## src/rtl/tbird_input_cond.sv

```systemverilog
// Input conditioning for the T-bird tail-light controller: per-channel 2-flop
// synchronizer plus saturating debounce counter, with optional hazard press-to-toggle.
module tbird_input_cond #(
  parameter int DB_CYCLES  = 16,
  parameter int CNT_W      = $clog2(DB_CYCLES),
  parameter bit HAZ_TOGGLE = 1'b1
) (
  input  logic clk,
  input  logic rst_b,
  input  logic left_raw,
  input  logic right_raw,
  input  logic haz_raw,
  output logic left,
  output logic right,
  output logic haz
);

  localparam int unsigned NCH = 3;
  localparam int unsigned CH_L = 0;
  localparam int unsigned CH_R = 1;
  localparam int unsigned CH_H = 2;
  localparam logic [CNT_W-1:0] CNT_MAX = CNT_W'(DB_CYCLES - 1);

  logic [NCH-1:0]   raw;
  logic [NCH-1:0]   s1;
  logic [NCH-1:0]   s2;
  logic [NCH-1:0]   db;
  logic [NCH-1:0]   db_nxt;
  logic [CNT_W-1:0] cnt     [NCH];
  logic [CNT_W-1:0] cnt_nxt [NCH];

  assign raw = {haz_raw, right_raw, left_raw};

  always_ff @(posedge clk or negedge rst_b) begin
    if (!rst_b) begin
      s1 <= '0;
      s2 <= '0;
    end else begin
      s1 <= raw;
      s2 <= s1;
    end
  end

  // Count only while the synchronized level disagrees with db; any agreeing cycle restarts at 0.
  always_comb begin
    for (int unsigned i = 0; i < NCH; i++) begin
      db_nxt[i]  = db[i];
      cnt_nxt[i] = '0;
      if (s2[i] != db[i]) begin
        if (cnt[i] == CNT_MAX) begin
          db_nxt[i] = s2[i];
        end else begin
          cnt_nxt[i] = cnt[i] + CNT_W'(1);
        end
      end
    end
  end

  always_ff @(posedge clk or negedge rst_b) begin
    if (!rst_b) begin
      db <= '0;
      for (int unsigned i = 0; i < NCH; i++) begin
        cnt[i] <= '0;
      end
    end else begin
      db <= db_nxt;
      for (int unsigned i = 0; i < NCH; i++) begin
        cnt[i] <= cnt_nxt[i];
      end
    end
  end

  assign left  = db[CH_L];
  assign right = db[CH_R];

  generate
    if (HAZ_TOGGLE) begin : g_haz_toggle
      logic haz_lat;

      // Toggle on the same edge db_H rises, so haz keeps the same latency as left/right.
      always_ff @(posedge clk or negedge rst_b) begin
        if (!rst_b) begin
          haz_lat <= 1'b0;
        end else if (!db[CH_H] && db_nxt[CH_H]) begin
          haz_lat <= ~haz_lat;
        end
      end

      assign haz = haz_lat;
    end else begin : g_haz_level
      assign haz = db[CH_H];
    end
  endgenerate

endmodule

```

## config.mk

```make
export PLATFORM = asap7
export DESIGN_NAME = tbird_input_cond
export DESIGN_NICKNAME = d
export VERILOG_FILES = /design/src/rtl/tbird_input_cond.sv
export SDC_FILE = /design/constraint.sdc
export NUM_CORES = 1
export LEC_CHECK = 0
export BUFFER_PORTS_ARGS = -buffer_cell BUFx2_ASAP7_75t_R
export CAP_MARGIN = 20
export CORE_MARGIN = 2
export CORE_UTILIZATION = 50
export CORNER = BC
export DETAILED_ROUTE_END_ITERATION = 6
export PLACE_DENSITY = 0.68
export SETUP_SLACK_MARGIN = 5.0
export SLEW_MARGIN = 25
export SYNTH_ARGS = -nofsm -noshare
export SYNTH_HDL_FRONTEND = slang
export SYNTH_SLANG_ARGS = --single-unit
```

## constraint.sdc

```tcl
# times in ps, capacitances in fF
create_clock -name clk -period 240 [get_ports clk]
set_input_delay 36 -clock clk [delete_from_list [all_inputs] [get_ports clk]]
set_output_delay 36 -clock clk [all_outputs]
set_load 0.5 [all_outputs]
```

== Yosys cells after proc, flatten, opt, wreduce, memory -nomap -nowiden ==
Index checks and enable logic that the tools add are counted.
Word-level totals
  input bits: 5
  word-level logic and storage cells: 31
  flip-flop bits (word level): 22
Cells by class
  add/subtract/negate cells: 3
  equality and inequality tests: 6
  bitwise logic cells: 1
  mux-type cells: 8
  reductions and logical operators: 4
Operator list (number)
  4-bit two-way mux: 6
  4-bit by 1-bit adder with 4-bit output (second input constant): 3
  4-bit equality test (second input constant): 3
  2-bit AND reduction: 2
  1-bit inequality test: 3
  1-bit two-way mux: 2
  1-bit logical AND: 1
  1-bit logical NOT: 1
  1-bit inverter: 1

== Logic depth before layout (Yosys ltp) ==
Gate-level depths: netlist of run 1.
  depth after elaboration: 4
  mapped depth: 3
  depth with buffers taken out: 3

== Worst setup path before layout of run 1 ==
No wires, ideal clock.
  path type: register -> register
  from: reg cnt[0] (netlist bit)
  to: reg g_haz_toggle.haz_lat, in the netlist haz
  arrival: 122.2 ps
  clock period less this slack: 137.3 ps
  stages on the path, launching flop included: 4
  path slack: 102.7 ps
  required time: 224.8 ps
  path buffers: 0
  cells stage by stage: DFFASRHQNx1 -> OR4x2 -> OR3x1 -> XNOR2x1
Between the ends
  longest elaborated chain between the ends: 4
RTL lines
  from (decl): line 29  | logic [CNT_W-1:0] cnt [NCH];
  from (signal, indexed assignment): line 68  | cnt[i] <= cnt_nxt[i];
  4-bit equality test: line 50  | if (cnt[i] == CNT_MAX) begin
  1-bit two-way mux: line 50
  1-bit two-way mux: line 49  | if (s2[i] != db[i]) begin
  1-bit logical AND: line 84  | end else if (!db[CH_H] && db_nxt[CH_H]) begin
  to (signal assigned): line 85  | haz_lat <= ~haz_lat;
  to (decl): line 78  | logic haz_lat;
No other way between the ends.
A chain may end at the register's enable or synchronous reset.

== Worst setup path after layout of run 1 ==
  from: reg db[1]
  to: out right
RTL lines
  from (decl): line 27  | logic [NCH-1:0] db;
  from (signal assigned): line 66  | db <= db_nxt;
  to (decl): line 14  | output logic right,
No word-level cell between the ends.

==> impl_metrics.yaml, run 1 <==
outcome:
  status: "finished, final reports clean"
timing:
  max_freq_mhz: 6780
  period_needed_ps: 147.5
  hold_viol: 0
  setup_viol: 0
  rsz0062_at_grt: "false"
  finalSetupTns_ps: 0
  slew_violations: 0
  worst_pin_slew_ps: 69.08
  layout_setup_ws_ps: 92.51
  final.setup_skew_ps: 2.836
  min_period_over_period_pct: 61.46
  slew_headroom_pct: 78.41
pwr:
  combPwrFrac_pct: 11.4
  seq_power_share_pct: 51.6
  p_clk_share_pct: 37.1
  p_sw_share_pct: 28.76
  cellLeakagePower_nw: 6.619
  p_int_w: 0.0001476
  p_sw_w: 0.00005960
  ir_drop_uv: 4707
  p_per_area_nw_per_um2: 12960
clock_network:
  root_buffer: "BUFx2"
  cts_resized: 0
  path_clk_slew_ps: 27
  htree_num_levels: 1
  cts_tree: "done"
  cts_buffer_depth: 2
  cts_setup_buffers: 0
  clock-sinks: 22
  clk_latency_ps: 35
  numCtsBuffers: 3
layout:
  nets: 112
  final_layout_size_suffix_gt1_share_pct: 29.25
  antenna_cells_inserted: 0
  area_growth_pct: 23.96
  nFillCells: 143
route:
  vias: 709
  routed_wl_um: 164
  ant_nets: 0
  initialDrtViolationCount: 24
  drc: 0
  vias_per_cell: 4.993
  dr.pass1.iters: 2
  wl_per_cell_um: 1.155
critical_path:
  crit_type: "flip-flop to output port"
  cpPeakStageDelay_ps: 53
  crit_path_max_fanout: 3
  endpoint_kind: "output port"
  start_kind: "flip-flop"
  crit_slowest_cell: "DFFASRHQNx1"
  path_cells: "INVx1 -> BUFx2"
  cp.arrival_ps: 111
  crit_required_ps: 204
floorplan:
  pin_count: 8
  die_x_um: 9.080
  initial_core_util_pct: 52.87
  die_area_um2: 82.45
  std_cell_rows: 18
  core_um2: 24.41
  dieHeight_um: 9.080
grt:
  grt_max_degree: 23
  track_usage_pct: 2.674
  grt_pass1_vias: 675
  grt_pass1_wl_um: 277
  overflow: 0
hold_path:
  worstHoldPathType: "input pin to async pin"
place:
  place.gp.congestion: 0.4924
  io_buffer_count: 7
  dp_slack_ps: 97.90
  dp_hpwl_um: 122.3
run:
  maxCapViolCount: 0
synthesis:
  ys_types: 14
  ys_seq_area_share_pct: 64.63
  syn_area_um2: 12.90
  avgSynthCellArea_um2: 0.1817
  ys_ff_latch: 22
  syn_inst: 71
  ys_warn_count: 1
-- placed cells by master, fill, tap and decap left out --
cell type,n
AND2x2,6
AND3x1,6
BUFx2,13
BUFx8,1
DFFASRHQNx1,22
INVx1,10
NAND2x1,6
OA21x2,3
OAI21x1,3
OR3x1,3
OR3x4,1
OR4x1,2
OR4x2,1
TIEHIx1,22
XNOR2x1,1
XOR2x2,6
-- what timing repair did --
action                                  in CTS  in global routing
hold endpoints to repair                     3                  0
endpoints found under the setup margin       0                  0
hold buffers                                 3                  0
-- metrics by stage --
stage	instance area (µm²)	utilization, %	hold slack, ps	power, W	instances
finish	15.99	65.53	6.254	0.0002072	142
global route	15.99	65.53	5.931	0.0002133	142
CTS	15.99	65.53	7.412	0.0002077	142
detailed placement	15.38	63.02	31.56	0.0001323	135
global placement	15.38	63.02	31.10	0.0001319	135
floorplan	13.82	-	19.10	0.0001267	92
-- power by group through the flow --
stage	registers (W)	logic (W)	clock network (W)
floorplan	0.000109	0.0000178	0
global placement	0.000109	0.0000224	0
detailed placement	0.000110	0.0000225	0
CTS	0.000107	0.0000236	0.0000772
global route	0.000107	0.0000248	0.0000811
finish	0.000107	0.0000236	0.0000768
-- critical path: cells and delay by family, from the launching register on --
family                 cells  cell delay [ps]
DFF                        1               53
buffers and inverters      2               23
-- cells by family after synthesis --
| group | synth area share, % |
|---|---|
| XOR/XNOR | 8.814 |
| buffers and inverters | 3.390 |
| AND/OR/NAND/NOR | 17.74 |
| flip-flops | 64.63 |
| other | 0.3390 |
| AO/OA/AOI/OAI | 5.085 |
-- synthesized netlist by cell type (all sizes together) --
cell	n	area (µm²)
XOR2	6	0.9623
OR3	4	0.3937
INV	10	0.4374
OA21	3	0.3062
DFFASRHQN	22	8.340
AND3	6	0.5249
TIEHI	1	0.04374
OAI21	3	0.3499
NAND2	6	0.5249
XNOR2	1	0.1750
OR4	3	0.3208
AND2	6	0.5249
-- layout make-up --
cell class	instances	area (µm²)	area share, %
multi-input combinational	38	4.082	25.52
clock buffer	4	0.3937	2.461
tie	22	0.9623	6.016
sequential	22	8.340	52.14
tap	36	1.050	6.563
timing repair buffer	10	0.7290	4.558
inverter	10	0.4374	2.735
-- state kept, by name, summed over array words and instances, names as in the netlist --
register  cells
haz           1
s1            3
cnt          12
s2            3
db            3
-- final timing paths --
check	from	end	slack (ps)	cells after the start
min reg2reg	s1[1]	s2[1]	30	1
max in group asynchronous	rst_b	cnt[11]	217	1
max	db[1]	right	93	2
min	rst_b	db[1]	6	1
max reg2reg	cnt[0]	haz	93	3
min in group clk	left_raw	s1[0]	9	2
-- per-layer routing --
| layer | wire, µm | up-vias | global-route usage, % |
|---|---|---|---|
| M7 | 0 | - | 0 |
| M6 | 0 | 0 | 0 |
| M5 | 3 | 0 | 1.085 |
| M4 | 18 | 7 | 1.733 |
| M3 | 81 | 35 | 5.239 |
| M2 | 61 | 397 | 5.082 |
| M1 | - | 270 | - |
Note: power is estimated with default switching activity, not from simulation.
==> run 2: changes to the inputs <==
ABC_AREA = 1   (was default)
PLACE_DENSITY = 0.71   (was 0.68)
clock period = 130 ps   (was 240 ps; I/O delays follow)
==> impl_metrics.yaml, run 2 <==
synthesis:
  ys_types: 16
  synth_area_leaders: "DFFASRHQNx1 (59%), INVx1 (4.7%), AND3x1 (4.3%)"
  synth_async_sr_flop_share_pct: 100.0
  syn_inst: 83
  ys_seq_area_share_pct: 59.21
  ys_ff_latch: 22
  yosys.area.top_type: "DFFASRHQNx1"
  synth-main-ff-cell: "DFFASRHQNx1"
  synth_most_common_cell: "DFFASRHQNx1"
  syn_area_um2: 14.08
  synth_top_area_share_pct: 59.21
  ys_warn_count: 1
  avgSynthCellArea_um2: 0.1697
  synth_commonest_cells: "DFFASRHQNx1 (22), INVx1 (15), AND3x1 (7), NAND2x1 (7), NOR2x1 (7)"
timing:
  worst_pin_slew_ps: 71.16
  setup_viol: 1
  layout_setup_ws_ps: -0.9976
  slew_violations: 0
  min_period_over_period_pct: 100.8
  slew_headroom_pct: 77.76
  period_needed_ps: 131.0
  finalSetupTns_ps: -0.9976
  rsz0062_at_grt: "true"
  max_freq_mhz: 7634
  hold_viol: 0
  final.setup_skew_ps: 2.949
clock_network:
  root_buffer: "BUFx2"
  path_clk_slew_ps: 26
  clk_latency_ps: 34
  numCtsBuffers: 3
  cts_buffer_depth: 2
  htree_num_levels: 1
  cts_tree: "done"
  clock-sinks: 22
critical_path:
  start_kind: "flip-flop"
  crit_path_max_fanout: 2
  r2r.worst_path.cells: 4
  cp.arrival_ps: 112
  crit_start: "db[1]"
  timing.rr.start: "cnt[0]"
  crit_required_ps: 111
  crit_type: "flip-flop to output port"
  endpoint_kind: "output port"
layout:
  largest_register_ff_count: 12
  area_growth_pct: 31.68
  antenna_cells_inserted: 0
  nets: 139
  final_cell_mix: "DFFASRHQNx1 (22), TIEHIx1 (22), INVx1 (14), BUFx2 (14), BUFx3 (14)"
  post-route-util_pct: 69.02
  top_register: "cnt"
  final_layout_size_suffix_gt1_share_pct: 34.59
pwr:
  p_int_w: 0.0002718
  p_clk_share_pct: 36.6
  seq_power_share_pct: 49.5
  p_sw_share_pct: 29.68
  combPwrFrac_pct: 14.0
  ir_drop_uv: 9121
  total_power_w: 0.0003865
  p_sw_w: 0.0001147
  p_per_area_nw_per_um2: 20840
  cellLeakagePower_nw: 8.537
outcome:
  status: "finished with violations"
  violations: "negative setup slack"
run:
  maxCapViolCount: 0
grt:
  grt_max_degree: 23
  grt_pass1_wl_um: 319
  grt_pass1_vias: 825
  track_usage_pct: 2.727
  overflow: 0
route:
  vias: 805
  ant_nets: 0
  initialDrtViolationCount: 11
  drc: 0
  routed_wl_um: 184
  wl_per_cell_um: 1.076
  dr.pass1.iters: 2
  vias_per_cell: 4.708
floorplan:
  pin_count: 8
  die_area_um2: 86.62
  initial_core_util_pct: 52.41
  std_cell_rows: 19
  dieHeight_um: 9.307
  die_x_um: 9.307
  core_um2: 26.87
hold_path:
  worstHoldPathType: "input pin to async pin"
place:
  place.gp.congestion: 0.5069
  io_buffer_count: 7
  dp_slack_ps: 6.674
  dp_hpwl_um: 139.9
==> run 2: changes by cell type after synthesis, sizes merged, moves of 2 or more <==
cell   delta
OAI21     -3
INV       +6
NOR2     +11
OR3       -4
XOR2      -2
OR4       -3
NAND2     +4
OA21      -3
AOI21     +4
==> run 2: metal layers <==
metal,vias up,GRT usage (%),wire length [µm]
M7,-,0,0
M6,0,0,0
M5,0,0.7491,4
M4,7,1.664,17
M3,28,5.740,94
M2,451,5.116,67
M1,319,-,-
==> run 2: cell families (layout without fill, tap and decap cells) <==
logic type	Yosys count	in the layout	share of synthesized area, %
buffers and inverters	16	45	5.176
AND/OR/NAND/NOR	35	35	26.60
flip-flops	22	22	59.21
other	1	22	0.3106
XOR/XNOR	4	4	4.762
AO/OA/AOI/OAI	5	5	3.934
==> run 2: critical path, cell delays in order, from the launching register on <==
cell and delay [ps]:
DFFASRHQNx1 51, INVx1 13, BUFx3 14
==> run 2: layout make-up <==
cell class	instances	area, µm²
sequential	22	8.340
fill	131	8.325
multi-input combinational	44	4.972
timing repair buffer	25	2.027
tap	38	1.108
tie	22	0.9623
inverter	16	0.7436
clock buffer	4	0.3937
==> run 2: per-stage QoR <==
stage | instances | hold slack (ps) | area, µm²
after floorplan | 104 | 2.597 | 15.00
after global placement | 153 | 20.64 | 16.97
after detailed placement | 153 | 20.64 | 16.97
after CTS | 168 | 2.904 | 18.27
after global routing | 171 | 2.601 | 18.55
final | 171 | 0.8681 | 18.55
==> run 2: timing repair <==
| item | 4_1_cts | 5_1_grt |
|---|---|---|
| endpoints found under the hold margin | 25 | 0 |
| setup endpoints to repair | 4 | 9 |
| pin swaps | 0 | 3 |
| gates resized for setup | 3 | 1 |
| gates cloned | 0 | 0 |
| setup buffers | 4 | 3 |
| hold buffers | 7 | 0 |
==> run 2: power groups by stage <==
| stage | Combinational [W] | Clock (W) | Sequential [W] |
|---|---|---|---|
| 3_5_place_dp | 0.0000457 | 0 | 0.000197 |
| 2_1_floorplan | 0.0000318 | 0 | 0.000197 |
| 6_report | 0.0000540 | 0.000141 | 0.000191 |
| 3_3_place_gp | 0.0000450 | 0 | 0.000197 |
| 4_1_cts | 0.0000521 | 0.000141 | 0.000191 |
| 5_1_grt | 0.0000570 | 0.000149 | 0.000192 |
==> run 2: worst paths after layout <==
check,endpoint,slack (ps)
max,right,-1
min,cnt[7],0.9
max reg2reg,haz,5
min reg2reg,s2[0],32
max in group asynchronous,cnt[3],112
min in group clk,s1[2],5
==> run 3: changes to the inputs <==
CORE_UTILIZATION = 28   (was 50)
PLACE_DENSITY = 0.45   (was 0.71)
==> impl_metrics.yaml, run 3 (synthesis gave the netlist of run 2 again) <==
route:
  vias_per_cell: 4.341
  drc: 0
  routed_wl_um: 187
  dr.pass1.iters: 4
  ant_nets: 0
  wl_per_cell_um: 1.011
  vias: 803
  initialDrtViolationCount: 15
timing:
  max_freq_mhz: 7735
  min_period_over_period_pct: 99.45
  setup_viol: 0
  hold_viol: 0
  slew_violations: 0
  period_needed_ps: 129.3
  final.setup_skew_ps: 2.585
  worst_pin_slew_ps: 72.82
  slew_headroom_pct: 77.24
  layout_setup_ws_ps: 0.7112
  rsz0062_at_grt: "true"
layout:
  largest_register_ff_count: 12
  final_layout_size_suffix_gt1_share_pct: 36.30
  area_growth_pct: 36.23
  instances_no_fill: 185
  post-route-util_pct: 40.49
  antenna_cells_inserted: 0
  final_cell_mix: "DFFASRHQNx1 (22), TIEHIx1 (22), BUFx3 (15), INVx1 (14), BUFx2 (14)"
  nets: 141
  top_register: "cnt"
critical_path:
  timing.rr.start: "db[1]"
  path_cells: "INVx1 -> BUFx3"
  cpPeakStageDelay_ps: 47
  path_buf_inv: 2
  endpoint_kind: "output port"
  crit_required_ps: 111
  crit_slowest_cell: "DFFASRHQNx1"
  r2r.worst_path.cells: 5
  cp_top_family: "flip-flops"
  r2r-end: "cnt[7]"
  cp.arrival_ps: 110
  crit_path_max_fanout: 2
  start_kind: "flip-flop"
  crit_type: "flip-flop to output port"
  rrSetupSlack_ps: 4
clock_network:
  htree_num_levels: 1
  cts_buffer_depth: 2
  root_buffer: "BUFx2"
  cts_tree: "done"
  path_clk_slew_ps: 27
  clk_latency_ps: 35
  numCtsBuffers: 3
  clock-sinks: 22
outcome:
  status: "finished, final reports clean"
floorplan:
  initial_core_util_pct: 29.72
  die_area_um2: 123.0
  core_um2: 47.39
  pin_count: 8
  die_x_um: 11.09
  std_cell_rows: 25
  dieHeight_um: 11.09
place:
  dp_slack_ps: 3.322
  placed_cells_incl_taps: 164
  dp_hpwl_um: 136.2
  io_buffer_count: 7
  place.gp.congestion: 0.4893
run:
  maxCapViolCount: 0
grt:
  grt_pass1_wl_um: 335
  grt_max_degree: 23
  track_usage_pct: 2.111
  grt_pass1_vias: 813
  overflow: 0
pwr:
  p_per_area_nw_per_um2: 20380
  cellLeakagePower_nw: 8.780
  total_power_w: 0.0003910
  ir_drop_uv: 4443
hold_path:
  worstHoldPathType: "input pin to async pin"
## run 3: metal layers
layer  track usage (%)  wire length (µm)
M7                   0                 0
M6                   0                 0
M5              0.7040                 3
M4               1.435                16
M3               4.023                88
M2               4.179                78
## run 3: what timing repair did
item | 4_1_cts | 5_1_grt
endpoints found under the hold margin | 25 | 0
hold buffers | 7 | 0
cloned | 0 | 0
resized for setup | 3 | 2
setup endpoints to repair | 8 | 10
setup buffers | 7 | 3
pin swaps | 1 | 5
## run 3: area by class of cell
cell class	instances	area, µm²
fillers	242	28.20
flip-flops and latches	22	8.340
multi-input cells	44	5.030
repair buffers	27	2.260
well taps	50	1.458
tie cells	22	0.9623
inverters	16	0.7436
clock buffers	4	0.3937
## run 3: worst max-delay path by stage
stage,cells after the start,from,to
finish,2,haz,haz
global route,2,haz,haz
CTS,2,haz,haz
detailed placement,4,cnt[0],haz
global placement,4,cnt[0],haz
floorplan,4,cnt[0],haz
## run 3: worst register-to-register path: stages (launching register included)
cell         delay (ps)
DFFASRHQNx1          46
BUFx3                16
XOR2x1               18
INVx1                 8
AO21x1               18
NOR2x1                8
## run 3: report_power, final
group	leakage (nW)	internal [W]	switching, W	total [W]
clock	0.283	0.0000661	0.0000766	0.000143
combinational	6.11	0.0000271	0.0000304	0.0000575
sequential	2.39	0.000181	0.00000964	0.000191
## run 3: stage by stage
step | cell area (µm²) | hold WS, ps | TNS [ps]
2_1_floorplan | 15.00 | 2.597 | 0
3_3_place_gp | 17.23 | 20.75 | 0
3_5_place_dp | 17.23 | 20.65 | 0
4_1_cts | 18.79 | 1.023 | -0.6911
5_1_grt | 19.19 | 0.4701 | -8.197
6_report | 19.19 | 1.455 | 0
